File: src/rtl/cpu_pkg.sv
// Shared opcode, ALU-operation and controller-state definitions for the basic CPU.
package cpu_pkg;

    localparam logic [2:0] OP_NOP  = 3'b000;
    localparam logic [2:0] OP_MV   = 3'b001;
    localparam logic [2:0] OP_ADD  = 3'b010;
    localparam logic [2:0] OP_SUB  = 3'b011;
    localparam logic [2:0] OP_MVI  = 3'b100;
    localparam logic [2:0] OP_AND  = 3'b101;
    localparam logic [2:0] OP_MVNZ = 3'b110;
    localparam logic [2:0] OP_ILL  = 3'b111;

    localparam logic [1:0] ALU_NOP = 2'd0;
    localparam logic [1:0] ALU_ADD = 2'd1;
    localparam logic [1:0] ALU_SUB = 2'd2;
    localparam logic [1:0] ALU_AND = 2'd3;

    localparam logic [2:0] ST_IDLE = 3'd0;
    localparam logic [2:0] ST_T1   = 3'd1;
    localparam logic [2:0] ST_T2   = 3'd2;
    localparam logic [2:0] ST_T3   = 3'd3;
    localparam logic [2:0] ST_FIN  = 3'd4;

    typedef enum logic [2:0] {
        S_IDLE = ST_IDLE,
        S_T1   = ST_T1,
        S_T2   = ST_T2,
        S_T3   = ST_T3,
        S_FIN  = ST_FIN
    } state_t;

    function automatic logic [1:0] alu_of(input logic [2:0] op);
        case (op)
            OP_ADD:  return ALU_ADD;
            OP_SUB:  return ALU_SUB;
            OP_AND:  return ALU_AND;
            default: return ALU_NOP;
        endcase
    endfunction

endpackage

File: src/rtl/onehot_dec.sv
// Index-to-one-hot decoder with enable; output is all zero when disabled.
module onehot_dec #(
    parameter int W = 3
) (
    input  logic [W-1:0]      idx,
    input  logic              en,
    output logic [(2**W)-1:0] onehot
);

    localparam int N = 2 ** W;

    assign onehot = en ? ({{(N-1){1'b0}}, 1'b1} << idx) : '0;

endmodule

File: src/rtl/control_fsm.sv
// Instruction-sequencing controller: steps IDLE/T1/T2/T3/FIN and decodes IR into
// datapath strobes. Outputs are decoded from state and inputs, forced low in reset.
module control_fsm
    import cpu_pkg::*;
#(
    parameter int REG_SEL_W = 3
) (
    input  logic                      clock,
    input  logic                      resetn,
    input  logic                      run,
    input  logic [3+2*REG_SEL_W-1:0]  IR,
    input  logic                      g_nz,
    output logic                      IRin,
    output logic                      DINout,
    output logic [REG_SEL_W-1:0]      Rout,
    output logic [(2**REG_SEL_W)-1:0] Rin,
    output logic                      Ain,
    output logic                      Gin,
    output logic                      Gout,
    output logic [1:0]                alu_op,
    output logic                      busy,
    output logic                      done,
    output logic                      illegal
);

    localparam int IR_W = 3 + 2 * REG_SEL_W;

    state_t state;
    state_t next_state;
    logic   ill_flag;

    logic [2:0]           opcode;
    logic [REG_SEL_W-1:0] rx;
    logic [REG_SEL_W-1:0] ry;

    assign opcode = IR[IR_W-1 -: 3];
    assign rx     = IR[2*REG_SEL_W-1 -: REG_SEL_W];
    assign ry     = IR[REG_SEL_W-1:0];

    logic                 irin_c;
    logic                 dinout_c;
    logic [REG_SEL_W-1:0] rout_c;
    logic                 rin_en;
    logic                 ain_c;
    logic                 gin_c;
    logic                 gout_c;
    logic [1:0]           alu_c;
    logic                 done_c;
    logic                 illegal_c;

    always_comb begin
        next_state = state;
        irin_c     = 1'b0;
        dinout_c   = 1'b0;
        rout_c     = '0;
        rin_en     = 1'b0;
        ain_c      = 1'b0;
        gin_c      = 1'b0;
        gout_c     = 1'b0;
        alu_c      = ALU_NOP;
        done_c     = 1'b0;
        illegal_c  = 1'b0;

        case (state)
            S_IDLE: begin
                irin_c = run;
                if (run) next_state = S_T1;
            end
            S_T1: begin
                next_state = S_FIN;
                case (opcode)
                    OP_MV: begin
                        rout_c = ry;
                        rin_en = 1'b1;
                    end
                    OP_MVI: begin
                        dinout_c = 1'b1;
                        rin_en   = 1'b1;
                    end
                    OP_MVNZ: begin
                        if (g_nz) begin
                            rout_c = ry;
                            rin_en = 1'b1;
                        end
                    end
                    OP_ADD, OP_SUB, OP_AND: begin
                        rout_c     = rx;
                        ain_c      = 1'b1;
                        next_state = S_T2;
                    end
                    default: ;
                endcase
            end
            S_T2: begin
                rout_c     = ry;
                gin_c      = 1'b1;
                alu_c      = alu_of(opcode);
                next_state = S_T3;
            end
            S_T3: begin
                gout_c     = 1'b1;
                rin_en     = 1'b1;
                next_state = S_FIN;
            end
            S_FIN: begin
                done_c     = 1'b1;
                illegal_c  = ill_flag;
                next_state = S_IDLE;
            end
            default: next_state = S_IDLE;
        endcase
    end

    always_ff @(posedge clock or negedge resetn) begin
        if (!resetn) begin
            state    <= S_IDLE;
            ill_flag <= 1'b0;
        end else begin
            state <= next_state;
            if (state == S_T1 && opcode == OP_ILL)
                ill_flag <= 1'b1;
            else if (state == S_FIN)
                ill_flag <= 1'b0;
        end
    end

    // Every strobe is qualified by resetn so outputs drop the instant reset asserts.
    onehot_dec #(.W(REG_SEL_W)) u_rin_dec (
        .idx    (rx),
        .en     (rin_en & resetn),
        .onehot (Rin)
    );

    assign IRin    = irin_c & resetn;
    assign DINout  = dinout_c & resetn;
    assign Rout    = resetn ? rout_c : '0;
    assign Ain     = ain_c & resetn;
    assign Gin     = gin_c & resetn;
    assign Gout    = gout_c & resetn;
    assign alu_op  = resetn ? alu_c : ALU_NOP;
    assign busy    = (state != S_IDLE) & resetn;
    assign done    = done_c & resetn;
    assign illegal = illegal_c & resetn;

endmodule

File: config.mk
export PLATFORM = asap7
export DESIGN_NAME = control_fsm
export DESIGN_NICKNAME = d
export VERILOG_FILES = /design/src/rtl/cpu_pkg.sv /design/src/rtl/onehot_dec.sv /design/src/rtl/control_fsm.sv
export SDC_FILE = /design/constraint.sdc
export NUM_CORES = 1
export LEC_CHECK = 0
export BUFFER_PORTS_ARGS = -buffer_cell BUFx4_ASAP7_75t_R
export CAP_MARGIN = 20
export CORE_MARGIN = 1
export CORE_UTILIZATION = 46
export CORNER = WC
export DETAILED_ROUTE_END_ITERATION = 8
export PLACE_DENSITY = 0.9
export SLEW_MARGIN = 10
export SYNTH_ARGS = -nofsm -noshare
export SYNTH_HDL_FRONTEND = slang
export SYNTH_SLANG_ARGS = --single-unit
File: constraint.sdc
# times in ps, capacitances in fF
create_clock -name clock -period 370 [get_ports clock]
set_input_delay 0 -clock clock [delete_from_list [all_inputs] [get_ports clock]]
set_output_delay 0 -clock clock [all_outputs]
set_load 2 [all_outputs]
[Yosys cells after proc, flatten, opt, wreduce, memory -nomap -nowiden]
Index checks and enable logic that the tools add are counted.
Word-level totals
  register bits: 4
  output and inout bits: 21
  logic and storage cells: 55
Cells by class
  equal/unequal tests: 12
  shifts and indexed selects: 1
  mux-type cells: 25
  bitwise gates (word level): 9
  reduce and logical (&&, ||, !) cells: 6
Operators by type and width (count)
  $eq A3 B3 Y1 const B: 5
  $eq A3 B2 Y1 const B: 4
  $mux W1: 12
  $mux W3: 4
  $pmux W3 S4: 1
  $and A1 B1 Y1: 9
  $pmux W3 S3: 1
  $mux W8: 1
  $shl A1 B3 Y8 const A: 1
  $eq A3 B1 Y1 const B: 2
  $pmux W2 S3: 1
  $pmux W3 S2: 1
  $mux W2: 2
  $pmux W1 S2: 2
  $logic_not A3 Y1: 1
  $reduce_bool A3 Y1: 1
  $reduce_or A3 Y1: 1
  $ne A2 B2 Y1 const B: 1
  $reduce_bool A2 Y1: 1
  $reduce_or A2 Y1: 1
  $logic_and A1 B1 Y1: 1

[Depth between registers and ports, before layout]
Gate-level depths: netlist of the first run.
  depth after elaboration: 6
  depth in mapped cells: 5
  gate-level depth less buffers: 4

[Hierarchy]
A second synthesis of the first run with hierarchy kept.
Second synthesis, totals
  cells, all modules: 72
  area, all modules: 8.019 um^2
By module, submodules not included
  control_fsm: instances 1, cells an instance 60, area each 6.838 um^2, sequential area each 1.516 um^2
  onehot_dec: instances 1, cells an instance 12, area each 1.181 um^2, sequential area each 0.000 um^2

[Worst setup path after synthesis of the first run]
OpenSTA, ideal clock, no wires.
  path kind: flip-flop to output port
  from: register state[1]
  to: output port Rout[1]
  arrival: 307.9 ps
  setup slack: 62.1 ps
  cell stages (with the launch flop): 5
  path buffers: 0
  path through: DFFASRHQNx1 AND2x4 AND3x2 OA211x2 AO221x2
On the way
  longest elaborated chain between the ends: 3
  elaborated cells between the ends (all ways): 4
  classes of those cells: 2 x eq/ne; 2 x mux
Ends and longest elaborated chain
  start, declared: line control_fsm.sv:28  | state_t state;
  start signal, assigned: line control_fsm.sv:119  | state <= next_state;
  $eq A3 B2 Y1 / $eq A3 B1 Y1 (equally long branches): line control_fsm.sv:64  | case (state)
  $pmux W3 S2 (*): line control_fsm.sv:64
  $mux W3 (*): line control_fsm.sv:136  | assign Rout = resetn ? rout_c : '0;
  end, declared: line control_fsm.sv:15  | output logic [REG_SEL_W-1:0] Rout,
Mark *: on every way between the ends. The rest lies on a longest branch, timed or not.

[Worst setup path after layout of the first run]
Ends and elaborated chain as after synthesis.

==> results of run 1 <==
[power by group through the flow]
stage	Clock, W	Sequential (W)	Combinational (W)
finish	0.00000983	0.0000206	0.0000713
global route	0.0000106	0.0000210	0.0000747
CTS	0.00000981	0.0000203	0.0000686
detailed placement	0	0.0000210	0.0000644
global placement	0	0.0000210	0.0000634
floorplan	0	0.0000231	0.0000436
[synth_stat cells, types with 3 or more instances]
library cell  n
OA21x2        3
AO21x1        4
AND3x2        4
DFFASRHQNx1   4
AND2x2        9
INVx1         8
AND4x2        6
AND3x1        7
INVx2         3
AND4x1        3
OA211x2       3
[routing by layer]
| metal | up-vias | routed length, um | global-route usage |
|---|---|---|---|
| M5 | 0 | 15 | 0.0358 |
| M2 | 422 | 78 | 0.150 |
| M3 | 65 | 95 | 0.119 |
| M7 | - | 0 | 0 |
| M6 | 0 | 0 | 0 |
| M4 | 17 | 20 | 0.0196 |
| M1 | 353 | - | - |
[sequential cells by signal, summed over array words and instances, names as in the netlist]
signal and count:
ill_flag 1, state 3
[per-stage QoR]
stage / utilization / hold WS (ps) / total power, W / instances / area (um2)
2_1_floorplan: - / -28.2 / 0.0000667 / 78 / 8.53
3_3_place_gp: 0.740 / 5.56 / 0.0000844 / 141 / 12.6
3_5_place_dp: 0.740 / 5.69 / 0.0000855 / 141 / 12.6
4_1_cts: 0.775 / 10.7 / 0.0000987 / 147 / 13.2
5_1_grt: 0.782 / 11.9 / 0.000106 / 147 / 13.3
6_report: 0.782 / 11.2 / 0.000102 / 147 / 13.3
[kinds of logic after synthesis]
logic type	count (synthesis)	share of synthesized area
AND/OR/NAND/NOR	39	0.465
AO/OA/AOI/OAI	17	0.243
buffers and inverters	14	0.106
flip-flops	4	0.181
other	1	0.00521
[repair_timing]
item | CTS | global route
setup buffers | 1 | 0
hold buffers | 2 | 0
hold endpoints to repair | 4 | 0
gates cloned | 0 | 0
endpoints found under the setup margin | 4 | 12
resized for setup | 4 | 5
pin swaps | 2 | 1
[final cells by class]
cell class	count	area, um2
well taps	30	0.875
tie cells	4	0.175
multi-input cells	56	6.15
fillers	98	3.72
clock buffers	3	0.219
inverters	11	0.539
flip-flops and latches	4	1.52
repair buffers	39	3.86
[critical path: cells and delay by family, from the launching register on]
| kind | cells | cell delay [ps] |
|---|---|---|
| flip-flops | 1 | 105 |
| buffers and inverters | 1 | 29 |
| AO/OA/AOI/OAI | 2 | 110 |
| AND/OR/NAND/NOR | 2 | 85 |
[worst max path at each step]
stage	start	slack (ps)	to
2_1_floorplan	state[1]	62	Rout[1]
3_3_place_gp	state[1]	31	Rout[1]
3_5_place_dp	state[1]	27	Rout[1]
4_1_cts	state[1]	-10	Rout[1]
5_1_grt	state[1]	-17	Rout[1]
6_report	state[1]	-8	Rout[1]
==> flow_summary.ini, run 1 <==
[synthesis]
ys_seq_area_frac = 0.181
ys_ff_latch = 4
async_reset_ff_frac = 1.00
ys.warnings.count = 1
synth.avg_cell_area_um2 = 0.112
yosys-top-cells-area = DFFASRHQNx1, AND2x2, AND4x2
syn_inst = 75
yosysTopAreaCell = DFFASRHQNx1
yosys_most_used_dff = DFFASRHQNx1
synth_top_area_share = 0.181
syn_area_um2 = 8.40
synth_cell_types = 25

[global_route]
gr-total-overflow = 0
grt_start_max_net_pins = 10
grt_pass1_wl_um = 360
grt_pass1_vias = 844
grt_usage = 0.0658

[sta]
min_period_ps = 378
maxSlewViolCount = 0
finalHoldViolCount = 0
finalSetupViolations = 1
fmaxAchievable_mhz = 2650
post-route-period-util = 1.02
fin_skew_ps = 1.86
finalSetupTns_ps = -8.02
tightest_slew_ps = 60.1
slew-limit-headroom = 0.812
rsz0062_at_grt = true
worst_slack_ps = -8.02

[setup_path]
path_cells = AND2x4 > AND3x4 > OA211x2 > AO221x2 > BUFx6f
cp.arrival_ps = 378
start_kind = flip-flop
r2r-end = ill_flag
r2r_cells = 4
crit_path_max_incr_delay_ps = 105
cp_max_fo = 4
r2r-start = state[0]
crit_required_ps = 370
crit_slowest_cell = DFFASRHQNx1
r2r_slack_ps = 86
path_class = flip-flop to primary output
end_kind = primary output

[final_layout]
layout_commonest_cell = BUFx4
nets = 132
area_growth_pct = 58.9
diodes = 0
layout_common_cells = BUFx4, AND2x2, BUFx2
drive_above_1_share = 0.718

[floorplanning]
dieArea_um2 = 39.3
ios = 34
die_y_um = 6.27
die_x_um = 6.27
rows = 15
core-area_um2 = 17.1
initial_core_util = 0.492

[power_and_ir_drop]
p_sw_w = 0.0000406
p_int_w = 0.0000610
power_per_cell_area_mw_per_mm2 = 7630
p_sw_frac = 0.399
p_leak_nw = 223
pwr-share-seq = 0.202
ir_drop_mv = 2.27
clkPwrFrac = 0.097
share_comb_of_total_power = 0.701

[drt]
ant_nets = 0
drc = 0
num_vias = 857
detail_route.wl_per_cell_um = 1.42
via_per_inst = 5.83
drtIter0Drc = 10
drt-total-wl_um = 209
drtPass1Iterations = 2

[min_path]
hold_path_class = input pin to async pin

[clocking]
cts_root_buffer = BUFx2
cts_tree = done
cts_buffers = 3
cts_max_level = 1
clock_path_buffers = 2
clock_sinks = 4
clock_latency_ps = 49
cts.clk_slew.worst_paths_ps = 14

[status]
status = finished with violations
violations = setup timing

[placed_design]
place_ws_ps = 26.5
io_buffers = 33
globalplace.congestion = 0.503
hpwl_um = 173

[run]
maxCapViolations = 0
(Power assumes the default switching activity.)
==> inputs of run 2 (changes only) <==
CORE_ASPECT_RATIO = 0.9   (was unset)
CORE_MARGIN = unset   (was 1)
CTS_CLUSTER_SIZE = 24   (was unset)
==> run 2 against run 1 <==
The flow still finishes with violations (setup timing). Combinational power increased by 4.2%. Clock power hardly changed. First-iteration DRC count rose by 10%. Fmax up 0.28%. Sequential cell count unchanged. Clock skew is 0.22 ps higher. Die area about the same. Via count rose by 7.6%. Critical path depth unchanged. Critical path type unchanged. Critical endpoint unchanged.
==> flow_summary.ini, run 2 (synthesized netlist as in run 1, its figures left out) <==
[status]
status = finished with violations
violations = setup timing

[floorplanning]
core-area_um2 = 16.7
rows = 14
die_x_um = 6.50
die_y_um = 6.05
initial_core_util = 0.502
dieArea_um2 = 39.4
ios = 34

[final_layout]
largestRegisters = state x3, ill_flag x1
area_growth_pct = 60.1
fillCellCount = 92
largest-register = state
largest_register_ffs = 3
diodes = 0
nets = 135
fin_area_um2 = 13.4
drive_above_1_share = 0.725
layout_common_cells = BUFx4, BUFx2, AND2x2
layout_commonest_cell = BUFx4

[power_and_ir_drop]
power_per_cell_area_mw_per_mm2 = 7790
ir_drop_mv = 2.62
p_leak_nw = 225

[sta]
fin_skew_ps = 2.08
fmaxAchievable_mhz = 2650
finalSetupViolations = 1
post-route-period-util = 1.02
maxSlewViolCount = 0
finalHoldViolCount = 0
tightest_slew_ps = 63.4
worst_slack_ps = -6.98
finalSetupTns_ps = -6.98
hold_slack_ps = 11.7
min_period_ps = 377
slew-limit-headroom = 0.802
rsz0062_at_grt = true

[placed_design]
placed_cell_area_um2 = 12.6
hpwl_um = 183
globalplace.congestion = 0.510
io_buffers = 33

[clocking]
clock_latency_ps = 50
cts_root_buffer = BUFx2
cts_buffers = 3
cts.clk_slew.worst_paths_ps = 14
cts_max_level = 1
clock_path_buffers = 2
cts_tree = done
clock_sinks = 4

[setup_path]
crit_required_ps = 370
crit_slowest_cell = DFFASRHQNx1
cp_max_fo = 4
path_cells = AND2x4 > AND3x4 > OA211x2 > AO221x2 > BUFx6f
end_kind = primary output
cp.arrival_ps = 377
cp_top_family = compound AO/OA/AOI/OAI gates
path_class = flip-flop to primary output
crit_path_max_incr_delay_ps = 108
start_kind = flip-flop
crit_buf_inv = 1

[min_path]
hold_path_class = input pin to async pin

[drt]
drtPass1Iterations = 4
num_vias = 922
drtIter0Drc = 11
detail_route.wl_per_cell_um = 1.60
drt-total-wl_um = 237
via_per_inst = 6.23
wl_m2_um = 81
ant_nets = 0
drc = 0
wl_m4_um = 30
wl_m3_um = 109

[global_route]
grt_usage = 0.0746
gr-total-overflow = 0
grt_start_max_net_pins = 10
grt_pass1_wl_um = 380
grt_pass1_vias = 915

[run]
maxCapViolations = 0
[run 2: power by group]
part	switching, W	total (W)	internal, W
sequential	0.00000388	0.0000203	0.0000164
combinational	0.0000340	0.0000743	0.0000401
clock	0.00000373	0.0000101	0.00000633
total	0.0000416	0.000105	0.0000629
[run 2: worst reg2reg max path, stage by stage, from the launching register on]
cell and delay, ps:
DFFASRHQNx1 108, BUFx2 46, BUFx2 31, BUFx2 32, NAND2x1 23, AO21x1 33
[run 2: routing by layer]
layer	global-route usage	share of wire	vias to the layer above
M5	0.0399	0.068	0
M3	0.144	0.46	86
M7	0	0	-
M6	0	0	0
M2	0.157	0.34	454
M4	0.0247	0.13	23
M1	-	-	359
[run 2: stage by stage]
| stage | total power, W | cells | util | worst slack [ps] |
|---|---|---|---|---|
| after global routing | 0.000109 | 148 | 0.803 | -11.9 |
| after CTS | 0.000101 | 147 | 0.794 | -14.1 |
| final | 0.000105 | 148 | 0.803 | -6.98 |
| after detailed placement | 0.0000856 | 139 | 0.751 | 24.1 |
| after global placement | 0.0000845 | 139 | 0.751 | 30.9 |
| after floorplan | 0.0000667 | 78 | - | 62.1 |
[run 2: repair_timing]
item	CTS	global route
pin swaps	2	2
hold buffers	2	0
setup endpoints to repair	5	11
resized for setup	3	5
setup buffers	3	1
endpoints found under the hold margin	4	0
[run 2: area by class of cell]
type	count	area, um2	area share
Clock buffer	3	0.219	0.0163
Inverter	11	0.539	0.0401
Multi-Input combinational cell	56	6.09	0.453
Sequential cell	4	1.52	0.113
Tap cell	28	0.816	0.0607
Tie cell	4	0.175	0.0130
Timing Repair Buffer	42	4.08	0.304
[run 2: worst paths after layout]
check                               from       end  slack (ps)  cells after the start
worst max-delay path            state[1]   Rout[1]          -7                      5
worst min register to register  ill_flag  ill_flag         114                      2
max in group asynchronous         resetn  ill_flag         338                      3
worst max register to register  state[1]  ill_flag          65                      5
worst min-delay path              resetn  state[1]          12                      3
min in group clock                   run  state[0]          16                      2
==> inputs of run 3 (changes only) <==
CORE_ASPECT_RATIO = unset   (was 0.9)
CORE_UTILIZATION = 48   (was 46)
CTS_BUF_LIST = BUFx2_ASAP7_75t_R   (was unset)
PLACE_DENSITY = 0.93   (was 0.9)
==> run 3 against run 2 <==
The flow still finishes with violations (setup timing). Routed wire length is 4.6% lower. Count of clock-buffer cells in the layout stayed put. Hold slack worse by 2.6 ps. Critical path depth stayed put. Final cell count is 0.68% higher. Power is 0.46% higher. Setup slack worse by 6.9 ps. Via count is 0.43% higher. Final area is 0.33% higher. Register-to-register slack better by 23 ps. Combinational power hardly changed. Critical endpoint unchanged. Highest routed layer unchanged.
==> flow_summary.ini, run 3 (synthesized netlist as in run 1, its figures left out) <==
[status]
status = finished with violations
violations = setup timing

[placed_design]
globalplace.congestion = 0.521
placed_cell_area_um2 = 12.6
dp_cells = 141
hpwl_um = 182
io_buffers = 33

[run]
maxCapViolations = 0

[min_path]
hold_path_class = input pin to async pin

[final_layout]
area_growth_pct = 60.6
largest_register_ffs = 3
largest-register = state
drive_above_1_share = 0.714
layout_commonest_cell = BUFx4
final_cells = 149
largestRegisters = state x3, ill_flag x1
fillCellCount = 88
nets = 134
layout_common_cells = BUFx4, BUFx2, AND2x2
post-route-util = 0.811
diodes = 0
fin_area_um2 = 13.5

[setup_path]
cp.arrival_ps = 384
path_class = flip-flop to primary output
r2r-end = ill_flag
r2r_cells = 5
r2r_slack_ps = 88
crit_required_ps = 370
end_kind = primary output
r2r-start = state[1]
start_kind = flip-flop
cp_max_fo = 4

[clocking]
cts_buffers = 3
cts_root_buffer = BUFx2
cts_max_level = 1
clock_path_buffers = 2
clock_sinks = 4
cts.clk_slew.worst_paths_ps = 16
cts_tree = done
clock_latency_ps = 51

[global_route]
grt_pass1_vias = 885
grt_usage = 0.0746
gr-total-overflow = 0
grt_start_max_net_pins = 10
grt_pass1_wl_um = 359

[drt]
detail_route.wl_per_cell_um = 1.52
wl_m3_um = 109
drtPass1Iterations = 2
wl_m4_um = 34
drtIter0Drc = 5
num_vias = 926
ant_nets = 0
via_per_inst = 6.21
drt-total-wl_um = 226
wl_m2_um = 69
drc = 0

[floorplanning]
core-area_um2 = 16.6
die_x_um = 6.18
rows = 15
initial_core_util = 0.505
dieArea_um2 = 38.2
ios = 34
die_y_um = 6.18

[power_and_ir_drop]
p_sw_w = 0.0000418
p_int_w = 0.0000632
power_w = 0.000105
pwr-share-seq = 0.195
clkPwrFrac = 0.100
p_sw_frac = 0.397
power_per_cell_area_mw_per_mm2 = 7800
ir_drop_mv = 2.56
p_leak_nw = 225
share_comb_of_total_power = 0.705

[sta]
finalHoldViolCount = 0
rsz0062_at_grt = true
min_period_ps = 384
post-route-period-util = 1.04
tightest_slew_ps = 63.0
fmaxAchievable_mhz = 2610
maxSlewViolCount = 0
worst_slack_ps = -13.9
slew-limit-headroom = 0.803
fin_skew_ps = 2.73
finalSetupViolations = 1
-- run 3: what timing repair did --
item | 4_1_cts | 5_1_grt
pin swaps | 0 | 2
hold buffers | 2 | 0
setup endpoints to repair | 12 | 10
setup buffers | 2 | 1
endpoints found under the hold margin | 4 | 0
gates resized for setup | 1 | 7
-- run 3: critical path, cell delays in order, from the launching register on --
cell         delay (ps)
DFFASRHQNx1         107
AND2x4               45
AND3x4               43
OA211x2              53
AO221x2              57
BUFx6f               28
-- run 3: final cells by class --
type                            count  area, um2  area share
Multi-Input combinational cell     56       6.14       0.455
Timing Repair Buffer               41       4.02       0.298
Sequential cell                     4       1.52       0.112
Tap cell                           30      0.875      0.0649
Inverter                           11      0.539      0.0400
Clock buffer                        3      0.219      0.0162
Tie cell                            4      0.175      0.0130
-- run 3: worst max path at each step --
stage                   from       to  slack [ps]  depth (start not counted)
CTS                 state[1]  Rout[1]         -11                          5
detailed placement  state[1]  Rout[1]          26                          5
global placement    state[1]  Rout[1]          31                          5
global route        state[1]  Rout[1]         -20                          5
floorplan           state[1]  Rout[1]          62                          4
finish              state[1]  Rout[1]         -14                          5
-- run 3: metal layers --
| layer | vias up | share of wire | global-route usage |
|---|---|---|---|
| M2 | 473 | 0.31 | 0.143 |
| M5 | 0 | 0.058 | 0.0288 |
| M6 | 0 | 0 | 0 |
| M4 | 23 | 0.15 | 0.0457 |
| M1 | 357 | - | - |
| M3 | 73 | 0.48 | 0.149 |
| M7 | - | 0 | 0 |
-- run 3: power by group through the flow --
stage / logic (W) / registers (W) / clock network, W
2_1_floorplan: 0.0000436 / 0.0000231 / 0
4_1_cts: 0.0000691 / 0.0000202 / 0.0000103
3_5_place_dp: 0.0000636 / 0.0000219 / 0
5_1_grt: 0.0000774 / 0.0000208 / 0.0000112
3_3_place_gp: 0.0000629 / 0.0000215 / 0
6_report: 0.0000741 / 0.0000206 / 0.0000105
-- run 3: stage by stage --
stage	worst slack [ps]	setup TNS (ps)	hold slack [ps]
after CTS	-10.9	-10.9	8.46
after floorplan	62.1	0	-28.2
after global routing	-20.4	-20.7	9.07
after detailed placement	26.5	0	5.88
final	-13.9	-13.9	9.07
after global placement	30.7	0	5.64
